[src/rtl/pwm_multich.sv]
// Multi-channel PWM: shared prescaler/period counter, double-buffered duties reloaded at period boundaries.
// Optional PWM_CENTER_ALIGN_EN selects an up/down (center-aligned) counter; default is edge-aligned.
module pwm_multich #(
  parameter int  WIDTH    = 8,
  parameter int  CHANNELS = 4,
  parameter int  PRESC_W  = 16,
  localparam int CH_W     = (CHANNELS > 1) ? $clog2(CHANNELS) : 1
) (
  input  logic                clk,
  input  logic                reset,
  input  logic                enable,
  input  logic [PRESC_W-1:0]  prescale,
  input  logic [WIDTH-1:0]    period,
  input  logic                duty_wr,
  input  logic [CH_W-1:0]     duty_ch,
  input  logic [WIDTH-1:0]    duty_data,
  output logic [CHANNELS-1:0] pwm_out,
  output logic                period_tick,
  output logic [CHANNELS-1:0] pending
);

  logic [PRESC_W-1:0]             presc_q, presc_d;
  logic [WIDTH-1:0]               cnt_q, cnt_d;
  logic [WIDTH-1:0]               period_q, period_d;
  logic [CHANNELS-1:0][WIDTH-1:0] shadow_q, shadow_d;
  logic [CHANNELS-1:0][WIDTH-1:0] active_q, active_d;
  logic [CHANNELS-1:0]            pending_q, pending_d;
  logic [CHANNELS-1:0]            pwm_q, pwm_d;
  logic                           tick_q, tick_d;
  logic                           tick;
  logic                           boundary;
`ifdef PWM_CENTER_ALIGN_EN
  logic                           dir_q, dir_d;
`endif

  always_comb begin
    tick    = enable && (presc_q == prescale);
    presc_d = '0;
    if (enable && !tick) presc_d = presc_q + 1'b1;
  end

`ifdef PWM_CENTER_ALIGN_EN
  // Up 0..period_q, down period_q-1..1; the step back to 0 is the boundary.
  always_comb begin
    boundary = 1'b0;
    cnt_d    = cnt_q;
    dir_d    = dir_q;
    if (!enable) begin
      cnt_d = '0;
      dir_d = 1'b0;
    end else if (tick) begin
      if (!dir_q && (cnt_q != period_q)) begin
        cnt_d = cnt_q + 1'b1;
      end else if (!dir_q && (period_q > WIDTH'(1))) begin
        cnt_d = cnt_q - 1'b1;
        dir_d = 1'b1;
      end else if (dir_q && (cnt_q > WIDTH'(1))) begin
        cnt_d = cnt_q - 1'b1;
      end else begin
        boundary = 1'b1;
        cnt_d    = '0;
        dir_d    = 1'b0;
      end
    end
  end
`else
  always_comb begin
    boundary = tick && (cnt_q == period_q);
    cnt_d    = cnt_q;
    if (!enable || boundary) cnt_d = '0;
    else if (tick)           cnt_d = cnt_q + 1'b1;
  end
`endif

  always_comb begin
    period_d  = (!enable || boundary) ? period : period_q;
    shadow_d  = shadow_q;
    pending_d = (!enable || boundary) ? '0 : pending_q;
    // Out-of-range channel indices match no channel and are dropped.
    for (int i = 0; i < CHANNELS; i++) begin
      if (duty_wr && (duty_ch == CH_W'(i))) begin
        shadow_d[i] = duty_data;
        if (enable) pending_d[i] = 1'b1;
      end
    end
    // A write coinciding with a boundary reaches shadow only; active takes the old shadow.
    active_d = !enable ? shadow_d : (boundary ? shadow_q : active_q);
    for (int i = 0; i < CHANNELS; i++) begin
      pwm_d[i] = enable && (cnt_q < active_q[i]);
    end
    tick_d = boundary;
  end

  always_ff @(posedge clk) begin
    if (reset) begin
      presc_q   <= '0;
      cnt_q     <= '0;
      period_q  <= '0;
      shadow_q  <= '0;
      active_q  <= '0;
      pending_q <= '0;
      pwm_q     <= '0;
      tick_q    <= 1'b0;
    end else begin
      presc_q   <= presc_d;
      cnt_q     <= cnt_d;
      period_q  <= period_d;
      shadow_q  <= shadow_d;
      active_q  <= active_d;
      pending_q <= pending_d;
      pwm_q     <= pwm_d;
      tick_q    <= tick_d;
    end
  end

`ifdef PWM_CENTER_ALIGN_EN
  always_ff @(posedge clk) begin
    if (reset) dir_q <= 1'b0;
    else       dir_q <= dir_d;
  end
`endif

  assign pwm_out     = pwm_q;
  assign period_tick = tick_q;
  assign pending     = pending_q;

endmodule

[config.mk]
export PLATFORM = ihp-sg13g2
export DESIGN_NAME = pwm_multich
export DESIGN_NICKNAME = d
export VERILOG_FILES = /design/src/rtl/pwm_multich.sv
export SDC_FILE = /design/constraint.sdc
export NUM_CORES = 1
export LEC_CHECK = 0
export CAP_MARGIN = 5
export CORE_MARGIN = 22
export CORE_UTILIZATION = 60
export DETAILED_ROUTE_END_ITERATION = 16
export DONT_BUFFER_PORTS = 1
export PLACE_DENSITY = 0.84
export SYNTH_ARGS = -nofsm -noshare
export SYNTH_HDL_FRONTEND = slang
export SYNTH_SLANG_ARGS = --single-unit
export TNS_END_PERCENT = 10
[constraint.sdc]
create_clock -name clk -period 1.7 [get_ports clk]
set_input_delay 0.255 -clock clk [delete_from_list [all_inputs] [get_ports clk]]
set_output_delay 0.255 -clock clk [all_outputs]
set_load 0.005 [all_outputs]
[ihp-sg13g2_excerpts/config.mk]
# Some lines of ihp-sg13g2/config.mk
# A value set with ?= is a default, which the design's own settings replace.
export DONT_USE_CELLS += \
sg13g2_lgcp_1 \
sg13g2_sighold \
sg13g2_slgcp_1 \
sg13g2_dfrbp_2
export IO_PLACER_V ?= Metal2
export IO_PLACER_H ?= Metal3
export CORE_MARGIN ?= 17.5
export PLACE_DENSITY ?= 0.65
export MIN_ROUTING_LAYER    ?= Metal2
export MAX_ROUTING_LAYER    ?= Metal5
[ihp-sg13g2_excerpts/tech.lef]
# Some lines of ihp-sg13g2/lef/sg13g2_tech.lef
LAYER Metal2
  TYPE ROUTING ;
  DIRECTION VERTICAL ;
  PITCH 0.48 ;
  WIDTH 0.20 ;
END Metal2
LAYER Metal3
  TYPE ROUTING ;
  DIRECTION HORIZONTAL ;
  PITCH 0.42 ;
  WIDTH 0.20 ;
END Metal3
LAYER Metal4
  TYPE ROUTING ;
  DIRECTION VERTICAL ;
  PITCH 0.48 ;
  WIDTH 0.20 ;
END Metal4
LAYER Metal5
  TYPE ROUTING ;
  DIRECTION HORIZONTAL ;
  PITCH 0.42 ;
  WIDTH 0.20 ;
END Metal5
# Some lines of ihp-sg13g2/lef/sg13g2_stdcell.lef
SITE CoreSite
  CLASS CORE ;
  SIZE 0.48 BY 3.78 ;
END CoreSite
[ihp-sg13g2_excerpts/setRC.tcl]
# Some lines of ihp-sg13g2/setRC.tcl
# kohm/um and pF/um, for estimates until the routed wires are extracted.
set_layer_rc -layer Metal2 -resistance 2.53519E-03 -capacitance 1.69121E-04
set_layer_rc -layer Metal3 -resistance 1.54329E-03 -capacitance 1.82832E-04
set_layer_rc -layer Metal4 -resistance 6.31424E-04 -capacitance 1.66454E-04
set_layer_rc -layer Metal5 -resistance 6.84051E-04 -capacitance 8.57431E-05
set_wire_rc -signal -resistance 2.07259E-03 -capacitance 1.73072E-04
set_wire_rc -clock -resistance 2.48603E-03 -capacitance 1.44812E-04
[ihp-sg13g2_excerpts/cells.lib]
/* Parts of the Liberty data used for synthesis and timing (excerpt, values as in the source).
   Cells: for some kinds of gate, the type with the most total area after synthesis of the first
   run. It also covers part of the worst setup path after synthesis of the first run. Some of that
   path's arcs have their delay table, in full. Other cells, attributes and tables are omitted. */
/* ihp-sg13g2/lib/sg13g2_stdcell_typ_1p20V_25C.lib */
library (sg13g2_stdcell_typ_1p20V_25C) {
  delay_model : table_lookup;
  capacitive_load_unit (1,pf);
  leakage_power_unit : "1pW";
  time_unit : "1ns";
  voltage_unit : "1V";
  nom_temperature : 25;
  nom_voltage : 1.2;
  operating_conditions (sg13g2_stdcell_typ_1p20V_25C) {
    process : 1;
    temperature : 25;
    voltage : 1.2;
  }
  lu_table_template (TIMING_DELAY_7x7ds1) {
    variable_1 : input_net_transition;
    variable_2 : total_output_net_capacitance;
  }
  cell (sg13g2_a221oi_1) {
    area : 14.5152;
    cell_leakage_power : 157.856;
    pin (Y) {
      direction : "output";
      function : "!((A1*A2)+(B1*B2)+C1)";
    }
    pin (A1) {
      direction : "input";
      capacitance : 0.00296655;
    }
    pin (A2) {
      direction : "input";
      capacitance : 0.00300247;
    }
    pin (B1) {
      direction : "input";
      capacitance : 0.00292453;
    }
    pin (B2) {
      direction : "input";
      capacitance : 0.00302059;
    }
    pin (C1) {
      direction : "input";
      capacitance : 0.0028559;
    }
  }
  cell (sg13g2_dfrbpq_1) {
    area : 48.9888;
    cell_leakage_power : 510.516;
    pin (Q) {
      direction : "output";
      function : "IQ";
    }
    pin (CLK) {
      direction : "input";
      capacitance : 0.00276968;
    }
    pin (D) {
      direction : "input";
      capacitance : 0.00141962;
    }
    pin (RESET_B) {
      direction : "input";
      capacitance : 0.00508666;
    }
    ff (IQ,IQN) {
      clear : "RESET_B'";
      clocked_on : "CLK";
      next_state : "D";
    }
  }
  cell (sg13g2_nand2_1) {
    area : 7.2576;
    cell_leakage_power : 81.2456;
    pin (Y) {
      direction : "output";
      function : "!(A*B)";
    }
    pin (A) {
      direction : "input";
      capacitance : 0.00288593;
    }
    pin (B) {
      direction : "input";
      capacitance : 0.00297812;
    }
  }
  cell (sg13g2_nand3b_1) {
    area : 12.7008;
    pin (Y) {
      direction : "output";
      function : "!(!A_N*B*C)";
      timing () {
        related_pin : "A_N";
        timing_sense : positive_unate;
        timing_type : combinational;
        cell_fall (TIMING_DELAY_7x7ds1) {
          index_1 ("0.0186, 0.0966, 0.174, 0.3294, 0.6408, 1.263, 2.5074");
          index_2 ("0.001, 0.0234, 0.039, 0.0648, 0.108, 0.18, 0.3");
          values ( \
            "0.0761481, 0.214057, 0.307378, 0.461502, 0.71923, 1.14883, 1.86472", \
            "0.107709, 0.245637, 0.339225, 0.493611, 0.751407, 1.18122, 1.89755", \
            "0.127132, 0.265134, 0.35891, 0.513288, 0.772956, 1.2013, 1.91731", \
            "0.155041, 0.292877, 0.386609, 0.541097, 0.799201, 1.22905, 1.94541", \
            "0.192686, 0.330485, 0.424028, 0.578499, 0.836764, 1.26663, 1.98261", \
            "0.239366, 0.381156, 0.473999, 0.627672, 0.88559, 1.31557, 2.03175", \
            "0.293573, 0.447047, 0.540555, 0.693723, 0.950757, 1.38022, 2.09688" \
          );
        }
      }
    }
    pin (A_N) {
      direction : "input";
      capacitance : 0.00222256;
    }
    pin (B) {
      direction : "input";
      capacitance : 0.00297309;
    }
    pin (C) {
      direction : "input";
      capacitance : 0.00298984;
    }
  }
  cell (sg13g2_nor4_2) {
    area : 21.7728;
    pin (Y) {
      direction : "output";
      function : "!(A+B+C+D)";
      timing () {
        related_pin : "B";
        timing_sense : negative_unate;
        timing_type : combinational;
        cell_rise (TIMING_DELAY_7x7ds1) {
          index_1 ("0.0186, 0.0966, 0.174, 0.3294, 0.6408, 1.263, 2.5074");
          index_2 ("0.001, 0.0468, 0.078, 0.1296, 0.216, 0.36, 0.6");
          values ( \
            "0.106402, 0.381209, 0.565723, 0.870422, 1.38039, 2.23012, 3.64633", \
            "0.131772, 0.407908, 0.592791, 0.898184, 1.40872, 2.25888, 3.6756", \
            "0.148284, 0.429142, 0.614416, 0.91995, 1.43094, 2.28123, 3.69725", \
            "0.171035, 0.469407, 0.655678, 0.961455, 1.47611, 2.32276, 3.73989", \
            "0.198486, 0.541047, 0.735455, 1.04524, 1.55715, 2.40812, 3.82583", \
            "0.229612, 0.652975, 0.869757, 1.19948, 1.724, 2.5772, 3.99471", \
            "0.283305, 0.82364, 1.08197, 1.45514, 2.02385, 2.90841, 4.33699" \
          );
        }
      }
    }
    pin (A) {
      direction : "input";
      capacitance : 0.00575888;
    }
    pin (B) {
      direction : "input";
      capacitance : 0.00571716;
    }
    pin (C) {
      direction : "input";
      capacitance : 0.00567206;
    }
    pin (D) {
      direction : "input";
      capacitance : 0.00553397;
    }
  }
  cell (sg13g2_xnor2_1) {
    area : 14.5152;
    cell_leakage_power : 194.767;
    pin (Y) {
      direction : "output";
      function : "!(A^B)";
    }
    pin (A) {
      direction : "input";
      capacitance : 0.00562179;
    }
    pin (B) {
      direction : "input";
      capacitance : 0.00508831;
    }
  }
}
# The excerpt's cells in the synthesized netlist of the first run
# synth_cell_usage
cell	count	total_area_um2
dfrbpq_1	105	5143.8
nand2_1	89	645.9
a221oi_1	36	522.5
xnor2_1	36	522.5
nand3b_1	4	50.8
nor4_2	1	21.8
types not in the excerpt (26)	371	3387.3
all cells	642	10294.8

# Cell delays on the worst setup path before layout of the first run
# Ideal clock, no wire load.
# synth_path_start
path_type	in2reg
input_arrival_ns	0.2550
# synth_path_arcs
cell	arc	edge_in_out	input_slew_ns	load_pF	cell_delay_ns	out_arrival_ns
xnor2_1	B -> Y	rise -> rise	0.0000	0.0031	0.0667	0.3217
nand4_1	D -> Y	rise -> fall	0.0612	0.0055	0.1332	0.4548
or2_1	A -> X	fall -> fall	0.1026	0.0057	0.1375	0.5924
nor4_2	B -> Y	fall -> rise	0.0373	0.0256	0.2605	0.8529
nand4_1	B -> Y	rise -> fall	0.2777	0.0104	0.2237	1.0766
nand3b_1	A_N -> Y	fall -> fall	0.1767	0.0030	0.1400	1.2166
a21oi_1	A2 -> Y	fall -> rise	0.0566	0.0014	0.0711	1.2877
# synth_capture
arrival_time_ns	1.2877
required_time_ns	1.5708
setup_slack_ns	0.2831

==> results of run 1 <==
-- routing by layer --
metal	up-vias	global-route usage
Metal5	-	0
Metal1	2415	-
Metal3	124	0.1240
Metal2	2075	0.2222
Metal4	2	0
-- power breakdown --
part           internal (mW)  switching, mW
Sequential              3.44         0.0360
Clock                  0.724          0.601
Combinational          0.137          0.156
-- final timing paths --
path,startpoint,endpoint,slack [ns],cells after the start
max,presc_q[8],cnt_q[4],0.10,9
min,reset,active_q[18],-0.02,1
max reg2reg,presc_q[8],cnt_q[4],0.10,9
min reg2reg,shadow_q[1],shadow_q[1],0.29,2
-- state kept, by name, summed over array words and instances (netlist names) --
signal	cells
period_tick	1
cnt_q	8
period_q	8
presc_q	16
pwm_out	4
pending	4
active_q	32
shadow_q	32
-- worst register-to-register path: cells and delay by family, from the launching register on --
| kind | cells | stage delay, ns |
|---|---|---|
| XOR/XNOR | 2 | 0.24 |
| flip-flops | 1 | 0.21 |
| buffers and inverters | 2 | 0.31 |
| AND/OR/NAND/NOR | 5 | 0.71 |
-- logic make-up after synthesis --
family,after synthesis
AOI/OAI and AO/OA,103
xor gates and xnor gates,46
buffers and inverters,70
DFF,105
muxes,9
other,1
and+or+nand+nor,308
-- what timing repair did --
| action | in CTS | in global routing |
|---|---|---|
| hold buffers | 1 | 14 |
| setup buffers | 0 | 3 |
| endpoints found under the hold margin | 1 | 15 |
| setup endpoints to repair | 2 | 33 |
| pin swaps | 0 | 7 |
| gates resized for setup | 1 | 13 |
-- layout by cell type (no fill, tap or decap), drive strengths merged --
cell type / instances
nor2: 71
nand2: 90
buf: 68
nand3: 13
nand3b: 4
nand2b: 20
a21oi: 45
and2: 5
xnor2: 36
nor2b: 53
xor2: 10
mux2: 9
inv: 23
a21o: 1
and3: 2
o21ai: 17
nand4: 9
tiehi: 105
dfrbpq: 105
or2: 2
a22oi: 4
dlygate4sd3: 15
and4: 3
nor4: 2
nor3: 34
a221oi: 36
-- layout make-up --
cell class	instances	area [µm²]
Sequential cell	105	5162
Inverter	16	88.91
Clock buffer	17	391.9
Tie cell	105	762.0
Timing Repair Buffer	66	669.5
Multi-Input combinational cell	466	4576
Fill cell	777	5091
Clock inverter	7	38.10
==> flow_results.org, run 1 <==
** Placement
- Placed cell area :: 0.01095 mm²
- Placer congestion estimate :: 0.5180
- Detailed placement ended at an HPWL of roughly 14000 µm.
- Cell Count Post-Placement :: 740
- Count of buffers inserted at the top-level ports :: 0
- Placement-stage worst setup slack :: 0.01524 ns

** STA
- Hold violation count in the final report :: 39
- Fin crit share :: 0.9404
- Setup WS post-layout :: ~0.1 ns
- Post-Route Skew :: 0.006348 ns
- Derived from the worst setup path, the maximum achievable clock frequency is ~630 MHz.
- Headroom to the max-slew limit came out at 0.8840.
- The worst path needs approximately 1.6 ns of the cycle, external delays included.
- Max-fanout violation count :: 2
- Final number of setup-violating endpoints :: 0
- Fin Setup TNS :: 0 ns
- At the pin with the least slew margin, the transition time is ~0.29 ns.
- The final number of max-transition violations is 0.
- Final Hold Slack :: -0.02036 ns

** Setup path
- Slowest-stage cell, CP :: sg13g2_dfrbpq_1
- The worst setup path is captured at a register.
- Critical Path, Cell by Cell :: xnor2_1 > nand4_1 > buf_1 > or2_1 > nor4_2 > buf_1 > nand3_1 > xnor2_1 > nor2_1
- Longest individual stage delay on the worst path :: 0.21 ns
- Data on the critical path arrives at its endpoint at ~1.8 ns.
- Together, buffers and inverters on the worst path number 2.
- Data on the critical path is required at its endpoint by around 1.9 ns.
- Of all nets on the critical path, the largest fanout is 6.
- Class of the most critical setup path :: register to register
- Broken down by cell family, the worst path's largest delay share belongs to simple AND/OR/NAND/NOR gates.
- Worst setup SP type :: register

** Run
- The tool flagged a number of max-cap violations equal to 0.

** Global routing
- For this run, the total global-route usage over all layers was measured as 0.08361.
- The first global-routing pass estimated about 30000 µm of wire.
- Number of antenna violations at the first check in global routing :: 0
- GR Overflow Total :: 0
- Entering global routing, the biggest net connects 76 pins.
- The via count of the first global-routing pass was between 4000 and 5000.

** Clocking
- Buffers inserted during clock tree synthesis total 17.
- Number of clock sinks :: 105
- Source-to-sink clock delay at the later pin of the worst-skew pair :: about 0.35 ns
- H-Tree Depth :: 4
- Clock Root Buffer :: sg13g2_buf_4
- Clock Pin Slew Worst Setup and Hold Paths :: 0.04 ns
- In this run the deepest clock path goes through 2 buffers.
- Clock tree from TritonCTS :: built

** Detailed routing
- After detailed routing, the average wire length per cell comes to between 20 and 25 µm.
- Total length of routed Metal3 wires :: between 8000 and 9000 µm
- The first routing iteration left 278 violations.
- After detailed routing, no signal wire sits above Metal5.
- Once detail routing completed, the nets flagged for antenna violations numbered 0.
- In the routed design, unresolved DRC markers number 0.
- Post-DR vias/cell :: around 5.9
- Routed wire length :: 19080 µm
- Initial DRT Pass Iterations :: 4
- For this block, wires on Metal2 add up to 10290 µm.
- Sum of Metal4 wire segment lengths after detailed routing :: around 660 µm
- Via Count :: between 4000 and 5000

** Die
- Starting density of the core :: 0.6135
- Tap insertion was completed with 0 tapcells.
- Area of the die :: 0.03062 mm²
- In this run the vertical extent of the chip is 175.0 µm.
- Core area :: between 0.015 and 0.02 mm²
- Horizontal die dimension :: 175.0 µm
- # IOs :: 47
- Number of rows in the core area :: 34

** Final layout
- Of the cells placed in the final design, the portion with a size suffix greater than 1 is 0.05371.
- Final non-filler cell total :: between 700 and 800
- Total number of nets in the final design :: around 820
- Finished Cell Area :: approximately 0.012 mm²
- 0 antenna diodes ended up in the layout.
- Utilization of the core after routing :: 0.6966
- Layout overhead on the synthesized area :: 13.54%

** Power and ir drop
- In this run the static leakage power is ~370 nW.
- Power per unit of standard cell area :: around 440 mW/mm²
- VDD sags by at most approximately 3.6 mV.
- Sum of internal, switching and leakage power :: between 5 and 6 mW

** Hold path
- The path class of the tightest hold or removal check is input pin to register.

** Logic synthesis
- Mean Syn Cell Area :: about 16 µm²
- Gate count after technology mapping :: between 600 and 700
- Warnings, synthesis :: 1
- For this run, the register share of the synthesized area comes to 0.4997.
- Simple-gate area share of the yosys netlist :: 0.2508
- The cell area that synthesis handed to floorplanning was a little over 0.01 mm².
- In the post-synthesis netlist, the cell with the most instances is sg13g2_dfrbpq_1.
- #FFs+latches synth :: approximately 110
- After synthesis, the cell types taking the most area are sg13g2_dfrbpq_1, sg13g2_nand2_1, sg13g2_a221oi_1.
- In the synthesized netlist the dominant register cell turns out to be sg13g2_dfrbpq_1.
- Biggest area consumer among synthesized cells :: sg13g2_dfrbpq_1
- By count the netlist is led by sg13g2_dfrbpq_1, sg13g2_nand2_1, sg13g2_nor2_1.
- Proportion of synthesized area in mux cells :: 0.01586
- Number of distinct library cell variants in the gate-level netlist after synthesis :: 32
- Post-synth top area share :: 0.4997
- Share of the synthesized netlist area taken by xor and xnor gates :: 0.06486
- The synthesized-area fraction occupied by ao, oa, aoi and oai cells is 0.1108.
- After synthesis, the largest family of logic cells by area is simple AND/OR/NAND/NOR gates.

** Outcome
- The final reports fail on hold timing, fanout limit.
- Result of the run :: finished, violations left
No activity file was read; power rests on OpenSTA's default activity.
==> inputs of run 2 (changes only) <==
Settings changed: ABC_AREA from default to 1.
==> flow_results.org, run 2 <==
** Final layout
- Once layout is complete, the utilization of the core stands at 0.6875.
- From synthesis to final layout, the design area changed by 11.39%.
- Commonest non-fill, non-tap cells in the layout :: sg13g2_nor2_1, sg13g2_tiehi, sg13g2_dfrbpq_1
- Finished Cell Area :: between 0.01 and 0.015 mm²
- After the last flow step, the layout net total stands at about 900.
- The number of antenna diodes in the final layout is 0.
- Leaving out fill and tap cells, the most frequent cell in the layout is sg13g2_nor2_1.
- Share of post-route cells with drive strength above 1 :: 0.04745
- The largest registers in the layout are active_q (32), shadow_q (32), presc_q (16).

** Logic synthesis
- The most used flip-flop cell after synthesis is sg13g2_dfrbpq_1.
- #FFs+latches synth :: between 100 and 150
- Mean Syn Cell Area :: about 14 µm²
- Biggest area consumer among synthesized cells :: sg13g2_dfrbpq_1
- Number of distinct library cell variants in the gate-level netlist after synthesis :: 28
- Ranking of synthesized cells by instance count :: sg13g2_nor2_1, sg13g2_dfrbpq_1, sg13g2_inv_1
- Warnings, synthesis :: 1
- By area the synthesized netlist is led by sg13g2_dfrbpq_1, sg13g2_nor2_1, sg13g2_a21oi_1.
- The cell count after synthesis came out at 733.
- Post-synth top area share :: 0.4931
- Most repeated cell in the gate-level netlist after synthesis :: sg13g2_nor2_1
- In this run the cell area of the synthesized design comes to ~0.010 mm².
- Register area share after synthesis :: 0.4931

** STA
- Final Hold Slack :: -0.01591 ns
- Final number of setup-violating endpoints :: 0
- Max-fanout violation count :: 1
- Slew at the pin closest to its max-slew limit :: 0.2410 ns
- Derived from the worst setup path, the maximum achievable clock frequency is roughly 640 MHz.
- Post-Route Skew :: around 0.0050 ns
- Time the worst path needs with I/O delays and setup :: about 1.6 ns
- Hold violation count in the final report :: ~50
- Summed over all failing endpoints, the final setup total negative slack is 0 ns.
- Pins Over Slew Limit :: 0
- Tightest slew margin relative to the limit :: 0.9039
- Of the available clock period, the critical path in the final layout requires 0.9209.

** Die
- Horizontal die dimension :: around 180 µm
- The die is ~180 µm tall.
- # IOs :: 47
- Area of the die :: between 0.03 and 0.04 mm²
- Well tap count :: 0
- The initial utilization of the core area, before any placement, comes to 0.6172.
- Core area :: approximately 0.017 mm²
- In this run the core area contains 34 standard-cell rows.

** Clocking
- Maximum count of clock buffers along a single path :: 2
- H-Tree Depth :: 4
- Counting every sink on the clock net gives around 110.
- After clock tree synthesis, the clock-pin slew on the worst setup and hold paths is approximately 0.040 ns.
- Total clock buffers created by CTS :: 17
- Clock tree from TritonCTS :: built
- Source-to-sink clock delay at the later pin of the worst-skew pair :: 0.34 ns
- The root buffer cell chosen for the clock tree is sg13g2_buf_4.

** Global routing
- First-pass GRT wire length :: 30940 µm
- Pin count of the biggest net entering global routing :: 60
- For this run, the total global-route usage over all layers was measured as 0.08640.
- Global routing finished with a remaining overflow of 0.
- The initial antenna violation count came to 0.
- The via count of the first global-routing pass was between 4000 and 5000.

** Detailed routing
- Using the TritonRoute via totals, the vias-per-cell ratio works out to between 5 and 6.
- Sum of Metal4 wire segment lengths after detailed routing :: between 900 and 1000 µm
- Post-detailed-route DRC marker count :: 0
- The first detailed-routing pass took 4 iterations.
- Detailed routing inserted a total of between 5000 and 6000 vias.
- For this block, the routed nets add up to 19190 µm of wire.
- Length of routed wiring on Metal2 :: 10230 µm
- Once detail routing completed, the nets flagged for antenna violations numbered 0.
- Avg WL per Cell :: 22.21 µm
- Number of violations reported at the end of detailed-routing iteration 0 :: about 320
- Summed over all nets, wire length on Metal3 after detailed routing comes to around 8000 µm.

** Outcome
- Result of the run :: finished, violations left
- The checks that failed: hold timing, fanout limit.

** Power and ir drop
- Sum of internal, switching and leakage power :: approximately 5.1 mW
- Summed over all cells, the static leakage comes to between 300 and 400 nW.
- The worst-case IR drop observed on VDD is 4.676 mV.
- Dividing total power by cell area gives a power density of around 440 mW/mm².

** Setup path
- Class of the most critical setup path :: register to register
- The worst setup path is launched from a register.
- Data required time at the worst endpoint :: 1.93 ns
- Sort of element at the end of the critical path :: register
- At the worst endpoint, the arrival time is between 1.5 and 2 ns.
- Worst-path fanout max :: 8
- R2R Setup Slk :: 0.13 ns

** Placement
- Placer congestion estimate :: between 0.5 and 0.6
- Placed cell area :: approximately 0.011 mm²
- Detailed placement finished with a half-perimeter wire length of between 15000 and 20000 µm.
- Count of buffers inserted at the top-level ports :: 0

** Hold path
- Classification of the worst-slack hold path :: input pin to register

** Run
- Max-cap violations in this run came to 0.
[run 2: changes by cell type after synthesis, moves of 15 or more]
cell             before  now
sg13g2_nor2b_1       53   38
sg13g2_inv_1         15   68
sg13g2_a22oi_1        4   26
sg13g2_o21ai_1       17   37
sg13g2_a21oi_1       45   62
sg13g2_nand2_1       89   66
sg13g2_nor2_1        71  159
sg13g2_nor3_1        33   51
sg13g2_a221oi_1      36    3
sg13g2_xnor2_1       36   13
[run 2: layout make-up]
type / instances / area [µm²]
Fill cell: 830 / 5282
Clock inverter: 7 / 38.10
Inverter: 70 / 384.7
Sequential cell: 105 / 5146
Multi-Input combinational cell: 522 / 4574
Timing Repair Buffer: 38 / 324.8
Tie cell: 105 / 762.0
Clock buffer: 17 / 391.9
[run 2: timing repair]
item	in CTS	in global routing
endpoints found under the setup margin	0	45
hold buffers	1	0
hold endpoints to repair	8	0
setup buffers	0	2
gates resized for setup	0	5
[run 2: path summary, 6_finish.rpt]
| kind | start | endpoint | cells after the start |
|---|---|---|---|
| setup / recovery | presc_q[3] | active_q[16] | 11 |
| hold / removal | reset | shadow_q[14] | 1 |
| setup reg to reg | presc_q[3] | active_q[16] | 11 |
| hold reg to reg | presc_q[0] | presc_q[0] | 1 |
[run 2: logic make-up after synthesis]
logic type / share of synthesized area
buffers and inverters: 0.06888
AO/OA/AOI/OAI: 0.1173
AND/OR/NAND/NOR: 0.2992
other: 0.0006957
flip-flops: 0.4931
XOR/XNOR: 0.02087
[run 2: worst max-delay path: stages, from the launching register on]
cell             delay (ns)
sg13g2_dfrbpq_1        0.18
sg13g2_inv_1           0.08
sg13g2_nor2_1          0.07
sg13g2_inv_1           0.07
sg13g2_nand4_1         0.17
sg13g2_nor4_2          0.21
sg13g2_nand3_1         0.16
sg13g2_nand2_2         0.07
sg13g2_buf_4           0.12
sg13g2_buf_2           0.13
sg13g2_nand3_1         0.11
sg13g2_nor2b_1         0.09
[run 2: power by group]
group          internal [mW]  switching, mW
clock                  0.724          0.596
sequential              3.45         0.0437
combinational          0.120          0.192
[run 2: stage by stage]
stage | setup slack, ns | cells
global route | -0.009048 | 864
finish | 0.1344 | 864
floorplan | 0.3406 | 837
global placement | 0.1646 | 837
CTS | 0.05101 | 862
detailed placement | 0.09095 | 837
[run 2: routing by layer]
| layer | GRT usage | part of all wire |
|---|---|---|
| Metal2 | 0.2270 | 0.53 |
| Metal3 | 0.1282 | 0.42 |
| Metal4 | 0.002208 | 0.047 |
| Metal5 | 0 | 0.00094 |
==> inputs of run 3 (changes only) <==
Settings changed: BUFFER_PORTS_ARGS from default to -buffer_cell sg13g2_buf_2, DONT_BUFFER_PORTS 1 to default, PLACE_DENSITY 0.84 to 0.87.
==> flow_results.org, run 3 (same netlist as run 2, synthesis figures left out) <==
** Outcome
- The run finished, with violations left.
- The final reports fail on fanout limit.

** STA
- Once routing completed, OpenROAD measured the worst setup slack at 0.1042 ns.
- Setup total negative slack on the finished layout was measured at 0 ns.
- Pins Over Slew Limit :: 0
- Across the routed clock network, the largest skew measured is between 0.008 and 0.009 ns.
- The hold violation total from the final report is 0.
- Time the worst path needs with I/O delays and setup :: 1.596 ns
- Slew at the pin closest to its max-slew limit :: about 0.25 ns
- Max-fanout violation count :: 1
- Final number of setup-violating endpoints :: 0
- Fin crit share :: 0.9387
- Setup repair after global routing missed its margin :: true
- On the final layout, the worst hold slack is 0.1059 ns.
- In this run the tightest slew margin relative to its limit is 0.9003.
- Highest clock rate :: 626.6 MHz

** Final layout
- Largest registers ranked by flip-flop count :: active_q (32), shadow_q (32), presc_q (16)
- The library cell used most frequently in the layout, excluding fill and tap cells, is sg13g2_nor2_1.
- In the layout the commonest cells are sg13g2_nor2_1, sg13g2_tiehi, sg13g2_dfrbpq_1.
- Relative to the synthesized area, the layout overhead comes to 18.44%.
- In the final layout, the share of cells above drive strength 1 is 0.1113.
- Total number of nets in the final design :: 967
- The repair_antennas step left the layout with diodes totalling 0.
- Final non-filler cell total :: roughly 930
- Finished Cell Area :: ~0.012 mm²

** Power and ir drop
- The analysis attributes to cell leakage a power of about 360 nW.
- Power spread over the standard cell area amounts to 423.5 mW/mm².
- Across the VDD grid, the largest voltage drop is roughly 3.7 mV.

** Setup path
- Worst-path fanout max :: 8
- STA classifies the critical path startpoint as a register.
- Data required time at the worst endpoint :: 1.90 ns
- Data on the critical path arrives at its endpoint at 1.80 ns.
- Sort of element at the end of the critical path :: register
- The startpoint identified for the worst register-to-register timing path is presc_q[6].
- Class of the most critical setup path :: register to register
- Startpoint of the worst setup timing path :: presc_q[6]

** Die
- The initial utilization of the core area, before any placement, comes to 0.6172.
- Horizontal die dimension :: around 180 µm
- Area of the die :: ~0.031 mm²
- # IOs :: 47
- Number of rows in the core area :: 34
- Die boundary height :: about 180 µm
- Tap insertion was completed with 0 tapcells.
- Core area :: 0.01690 mm²

** Global routing
- The first global-routing pass estimated about 32000 µm of wire.
- In the global route stage, overall resource usage came out at 0.08701.
- Vias in the first global route :: roughly 5200
- The initial antenna violation count came to 0.
- Global routing finished with a remaining overflow of 0.
- Entering global routing, the biggest net connects 17 pins.

** Detailed routing
- In this run, the number of DRC markers left after iteration 0 of detailed routing was just over 400.
- For this block, wires on Metal2 add up to approximately 11000 µm.
- Post-detailed-route DRC marker count :: 0
- After detailed routing, the average wire length per cell comes to 21.56 µm.
- Sum of Metal4 wire segment lengths after detailed routing :: roughly 1100 µm
- In the routed layout, each cell is associated on average with a via count of between 5 and 6.
- In the detailed route, the total length drawn on Metal3 is about 8300 µm.
- Routed wire length :: a little over 20000 µm
- Initial DRT Pass Iterations :: 5
- Via Count :: 5400
- Once detail routing completed, the nets flagged for antenna violations numbered 0.

** Placement
- Summing all placed instances gives a cell area of approximately 0.012 mm².
- Placer congestion estimate :: about 0.53
- Summed over all nets, the half-perimeter wirelength after detailed placement is approximately 16000 µm.
- Placement-stage worst setup slack :: just under 0.02 ns
- In this run the tool buffered the top-level ports with between 40 and 50 buffer cells.
- In this run, placement finished with an instance count of 903.

** Clocking
- Clock Root Buffer :: sg13g2_buf_4
- The longest clock path from root to sink contains 2 buffers.
- After clock tree synthesis, the clock-pin slew on the worst setup and hold paths is 0.04 ns.
- Number of clock sinks :: 105
- H-Tree Depth :: 4
- Quantity of hold-fixing buffers added after cts :: 0
- Counting the buffers created by CTS gives 17.
- TritonCTS built the clock tree.
- Source-to-sink clock delay at the later pin of the worst-skew pair :: approximately 0.34 ns

** Hold path
- Min-Delay Startpoint :: period[1]
- Classification of the worst-slack hold path :: input pin to register

** Run
- Count of max-cap constraint violations :: 0
## run 3: through the flow
stage	util	total power, mW
2_1_floorplan	-	3.777
3_3_place_gp	0.6928	3.886
3_5_place_dp	0.6928	3.903
4_1_cts	0.7189	5.215
5_1_grt	0.7310	5.376
6_report	0.7310	5.233
## run 3: area by class of cell
cell class / count / area [µm²]
inverters: 70 / 393.7
multi-input cells: 522 / 4621
clock inverters: 7 / 38.10
flip-flops and latches: 105 / 5146
tie cells: 105 / 762.0
clock buffers: 17 / 391.9
fillers: 750 / 4547
repair buffers: 108 / 1003
## run 3: report_power, final
group,internal [mW],switching [mW],total [mW]
sequential,3.45,0.0432,3.49
combinational,0.164,0.243,0.407
clock,0.723,0.609,1.33
## run 3: metal layers
layer / GRT usage / vias to the layer above / part of all wire
Metal5: 0 / - / 0
Metal4: 0.002208 / 0 / 0.053
Metal1: - / 2778 / -
Metal3: 0.1302 / 212 / 0.41
Metal2: 0.2272 / 2410 / 0.53
## run 3: critical path: stages (launching register included)
cell             delay, ns
sg13g2_dfrbpq_2       0.21
sg13g2_inv_2          0.04
sg13g2_nand2_2        0.03
sg13g2_o21ai_1        0.06
sg13g2_nor2b_1        0.09
sg13g2_nand4_1        0.18
sg13g2_nor4_2         0.19
sg13g2_nand3_1        0.18
sg13g2_nand2_2        0.10
sg13g2_buf_8          0.11
sg13g2_buf_16         0.08
sg13g2_buf_8          0.07
sg13g2_nor2_1         0.04
sg13g2_nor3_1         0.08
## run 3: what timing repair did
action	in CTS	in global routing
setup buffers	0	8
gates resized for setup	1	31
pin swaps	0	9
endpoints found under the setup margin	2	46
cloned	0	0
## run 3: worst paths after layout
| kind | cells after the start | endpoint | slack (ns) |
|---|---|---|---|
| min | 3 | period_q[1] | 0.11 |
| max reg2reg | 13 | active_q[15] | 0.10 |
| max | 13 | active_q[15] | 0.10 |
| min reg2reg | 2 | pending[0] | 0.30 |
